`config.mk`:
```
export PLATFORM = ihp-sg13g2
export DESIGN_NAME = run_ctrl
export DESIGN_NICKNAME = d
export VERILOG_FILES = /design/src/rtl/run_ctrl.sv
export SDC_FILE = /design/constraint.sdc
export NUM_CORES = 1
export LEC_CHECK = 0
export ABC_AREA = 1
export BUFFER_PORTS_ARGS = -buffer_cell sg13g2_buf_1
export CAP_MARGIN = 5
export CORE_MARGIN = 20
export CORE_UTILIZATION = 57
export CTS_CLUSTER_DIAMETER = 50
export DETAILED_ROUTE_END_ITERATION = 8
export GPL_ROUTABILITY_DRIVEN = 0
export PLACE_DENSITY = 0.86
export SYNTH_ARGS = -nofsm -noshare
export SYNTH_HDL_FRONTEND = slang
export SYNTH_SLANG_ARGS = --single-unit
export TNS_END_PERCENT = 5
```
`constraint.sdc`:
```
create_clock -name clk -period 3.4 [get_ports clk]
set_input_delay 0.68 -clock clk [delete_from_list [all_inputs] [get_ports clk]]
set_output_delay 0.68 -clock clk [all_outputs]
set_load 0.01 [all_outputs]
```
`src/rtl/run_ctrl.sv`:
```
// Run controller upstream of the core: holds the core in reset on start, releases it,
// watches prog_ctr for the halt address, counts RUN cycles and aborts runaway programs.
module run_ctrl #(
  parameter int D       = 12,
  parameter int HALT_PC = 128,
  parameter int CW      = 16,
  parameter int MAX_CYC = 4000,
  parameter int RST_CYC = 2
) (
  input  logic          clk,
  input  logic          reset,
  input  logic          req,
  input  logic [D-1:0]  prog_ctr,
  output logic          core_reset,
  output logic          core_en,
  output logic          busy,
  output logic          done,
  output logic          timeout,
  output logic [CW-1:0] cycle_cnt
);

  localparam int RCW = (RST_CYC > 1) ? $clog2(RST_CYC) : 1;
  localparam logic [RCW-1:0] RST_LAST = RCW'(RST_CYC - 1);
  localparam logic [CW-1:0]  MAX_V    = CW'(MAX_CYC);
  localparam logic [D-1:0]   HALT_V   = D'(HALT_PC);

  typedef enum logic [1:0] {
    S_IDLE = 2'd0,
    S_RST  = 2'd1,
    S_RUN  = 2'd2,
    S_DONE = 2'd3
  } state_t;

  state_t         r_state;
  state_t         w_state_next;
  logic [RCW-1:0] r_rst_cnt;
  logic [RCW-1:0] w_rst_cnt_next;
  logic [CW-1:0]  r_cycle_cnt;
  logic [CW-1:0]  w_cycle_cnt_next;
  logic [CW-1:0]  w_cycle_inc;
  logic           r_timeout;
  logic           w_timeout_next;
  logic           w_halt;
  logic           r_core_reset;
  logic           r_core_en;
  logic           r_busy;
  logic           r_done;

  assign w_halt      = (prog_ctr == HALT_V);
  assign w_cycle_inc = r_cycle_cnt + 1'b1;

  always_comb begin
    w_state_next     = r_state;
    w_rst_cnt_next   = r_rst_cnt;
    w_cycle_cnt_next = r_cycle_cnt;
    w_timeout_next   = r_timeout;
    case (r_state)
      S_IDLE: begin
        if (req) begin
          w_state_next     = S_RST;
          w_rst_cnt_next   = '0;
          w_cycle_cnt_next = '0;
          w_timeout_next   = 1'b0;
        end
      end
      S_RST: begin
        if (r_rst_cnt == RST_LAST) begin
          w_state_next = S_RUN;
        end else begin
          w_rst_cnt_next = r_rst_cnt + 1'b1;
        end
      end
      S_RUN: begin
        // The halting cycle is still counted; halt takes priority over the limit.
        w_cycle_cnt_next = w_cycle_inc;
        if (w_halt) begin
          w_state_next   = S_DONE;
          w_timeout_next = 1'b0;
        end else if (w_cycle_inc == MAX_V) begin
          w_state_next   = S_DONE;
          w_timeout_next = 1'b1;
        end
      end
      S_DONE: begin
        if (!req) begin
          w_state_next = S_IDLE;
        end
      end
      default: begin
        w_state_next = S_IDLE;
      end
    endcase
  end

  // Outputs are decoded from the next state so they line up with the state register.
  always_ff @(posedge clk) begin
    if (reset) begin
      r_state      <= S_IDLE;
      r_rst_cnt    <= '0;
      r_cycle_cnt  <= '0;
      r_timeout    <= 1'b0;
      r_core_reset <= 1'b1;
      r_core_en    <= 1'b0;
      r_busy       <= 1'b0;
      r_done       <= 1'b0;
    end else begin
      r_state      <= w_state_next;
      r_rst_cnt    <= w_rst_cnt_next;
      r_cycle_cnt  <= w_cycle_cnt_next;
      r_timeout    <= w_timeout_next;
      r_core_reset <= (w_state_next == S_IDLE) || (w_state_next == S_RST);
      r_core_en    <= (w_state_next == S_RUN);
      r_busy       <= (w_state_next == S_RST) || (w_state_next == S_RUN);
      r_done       <= (w_state_next == S_DONE);
    end
  end

  assign core_reset = r_core_reset;
  assign core_en    = r_core_en;
  assign busy       = r_busy;
  assign done       = r_done;
  assign timeout    = r_timeout;
  assign cycle_cnt  = r_cycle_cnt;

endmodule

```
==> impl_metrics.toml <==
[floorplan]
start_util_pct = 61.0
design.portCount = 36
dieArea_mm2 = 0.0109
die_h_um = 105
coreArea_mm2 = 0.00389
rows = 16
dieWidth_um = 105
nWellTaps = 0

[cells_and_area]
fin_nets = 249
antenna_cells = 0
syn_to_final_growth_pct = 20.0
drive_gt1_share_pct = 4.74

[timing]
slew_violations = 0
worst_clock_skew_ns = 0.00763
tightestPinTransition_ns = 0.323
clock.fmax_mhz = 594
hold_viol_final = 0
drv_fanout = 0
rsz0062_at_grt = "no"
relSlewSlack_pct = 87.1
min_period_over_period_pct = 49.5
fin_crit_ns = 1.68
setup_viol = 0
tns_ns = 0

[power]
powerDensity_mw_per_mm2 = 177
leakagePower_nw = 72.4
vdd_drop_max_mv = 2.00
fin_total_pwr_uw = 502

[job]
max_cap_violations = 0

[detailed_routing]
drc = 0
metal4WireLength_um = 161
via_per_inst = 5.36
first_pass_iters = 4
routedWlPerCell_um = 20.4
metal2_length_um = 2700
drt_iter0_drc = 76
wl_metal3_um = 1870
num_vias = 1244
drt-total-wl_um = 4730
ant_nets = 0

[clocking]
cts_resized = 0
numClockSinks = 24
cts_tree = "built"
cts.clk_slew.worst_paths_ns = 0.07
clock-root-buffer = "buf_2"
cts_buffer_depth = 2
cts_setup_buffers = 0
cts-buffers-inserted = 5
cts_max_level = 2
cts_hold_buf = 0
clock_latency_ns = 0.20

[global_route]
antenna_found_initial = 0
grt_pass1_vias = 1232
grt_max_degree = 9
grt_first_pass_wirelength_um = 7750
grtUsageTotal_pct = 6.55
grt_overflow = 0

[yosys]
netlist-cell-type-count = 25
synth_area_mm2 = 0.00237
synth.top_cell.area_share_pct = 49.6
ys_top_cells_by_area = "dfrbpq_1, nand2_1, a21oi_1, nand3_1, inv_1"
synth_seq_cells = 24
avgSynthCellArea_um2 = 14.1
synth_top_area_cell = "dfrbpq_1"
synth_cells = 168
yosys_warnings = 1
ys_seq_area_share_pct = 49.6

[worst_setup_path]
cp.arrival_ns = 1.76
start_kind = "register"
endpoint_kind = "register"
path_class = "register to register"
worstPathMaxFanout = 7
cp.required_ns = 3.48

[placed_design]
port_buffers = 35
place_hpwl_um = 3860

[run_status]
outcome = "finished, final reports clean"

[hold_path]
hp-class = "register to register"
==> cell type report <==
class / instances / area, µm²
Sequential cell: 24 / 1180
Multi-Input combinational cell: 123 / 1080
Fill cell: 205 / 1050
Timing Repair Buffer: 38 / 276
Tie cell: 24 / 174
Inverter: 18 / 98.0
Clock buffer: 5 / 45.4
==> where the power goes <==
part / switching [mW] / internal (mW)
combinational: 0.0195 / 0.00916
clock: 0.0559 / 0.0295
sequential: 0.00336 / 0.385
total: 0.0788 / 0.424
==> sequential cells by signal (all words and copies together) (netlist names) <==
name	cells
busy	1
core_en	1
core_reset	1
cycle_cnt	16
done	1
r_rst_cnt	1
r_state	2
timeout	1
==> synth_stat cells <==
master,n
nand2b_1,4
nand3b_1,1
nor3_1,3
inv_1,18
nor3_2,1
xnor2_1,1
a221oi_1,1
buf_1,2
a21o_1,1
nor2_1,9
and2_1,1
nand2_2,2
nand2b_2,1
a22oi_1,1
nand2_1,45
nand4_1,3
tiehi,1
dfrbpq_1,24
a21oi_1,18
a21oi_2,1
nor2b_1,2
nand3_1,17
nor4_1,5
o21ai_1,5
nor2_2,1
==> cell families (layout without fill, tap and decap cells) <==
| logic type | after synthesis | after routing | synth area share (%) |
|---|---|---|---|
| simple gates | 95 | 95 | 33.7 |
| compound gates | 27 | 27 | 11.0 |
| flops | 24 | 24 | 49.6 |
| buf+inv | 20 | 61 | 4.74 |
| xor+xnor | 1 | 1 | 0.612 |
| other cells | 1 | 24 | 0.306 |
==> per-stage QoR <==
stage | area [µm²] | setup WS (ns) | cells | hold slack, ns | utilization, %
after floorplan | 2540 | 2.01 | 191 | 0.290 | -
after global placement | 2800 | 1.88 | 227 | 0.305 | 72.0
after detailed placement | 2800 | 1.77 | 227 | 0.309 | 72.0
after CTS | 2840 | 1.72 | 232 | 0.328 | 73.1
after global routing | 2840 | 1.52 | 232 | 0.352 | 73.1
final | 2840 | 1.72 | 232 | 0.324 | 73.1
==> cells in the final DEF (no fill, tap or decap), drive strengths merged, types with 4 or more instances in the layout <==
| cell type | n |
|---|---|
| nand2b | 5 |
| nor3 | 4 |
| dfrbpq | 24 |
| nor2 | 10 |
| tiehi | 24 |
| a21oi | 19 |
| nand3 | 17 |
| nand2 | 47 |
| o21ai | 5 |
| buf | 43 |
| inv | 18 |
| nor4 | 5 |
==> critical path, stage by stage, from the launching register on <==
cell and delay, ns:
dfrbpq_1 0.27, nand3_1 0.14, nor3_2 0.18, nand4_1 0.26
nor2_2 0.12, nand2_1 0.13, nand2_1 0.06, nand3_1 0.10
nand2_2 0.05, nand2_2 0.07, nand3_1 0.06, nand2_1 0.06
nor2b_1 0.06
==> routing by layer <==
metal   global-route usage [%]  part of all wire, %  vias up
Metal5                       0                    0        -
Metal2                    18.1                   57      528
Metal1                       -                    -      683
Metal3                    9.04                   40       33
Metal4                   0.364                  3.4        0
==> final timing paths <==
check	slack (ns)	depth (start not counted)	endpoint	startpoint
setup / recovery	1.72	12	timeout	cycle_cnt[0]
hold / removal	0.32	2	cycle_cnt[12]	cycle_cnt[12]
setup reg to reg	1.72	12	timeout	cycle_cnt[0]
hold reg to reg	0.32	2	cycle_cnt[12]	cycle_cnt[12]
Power figures use the tool's default switching activity.
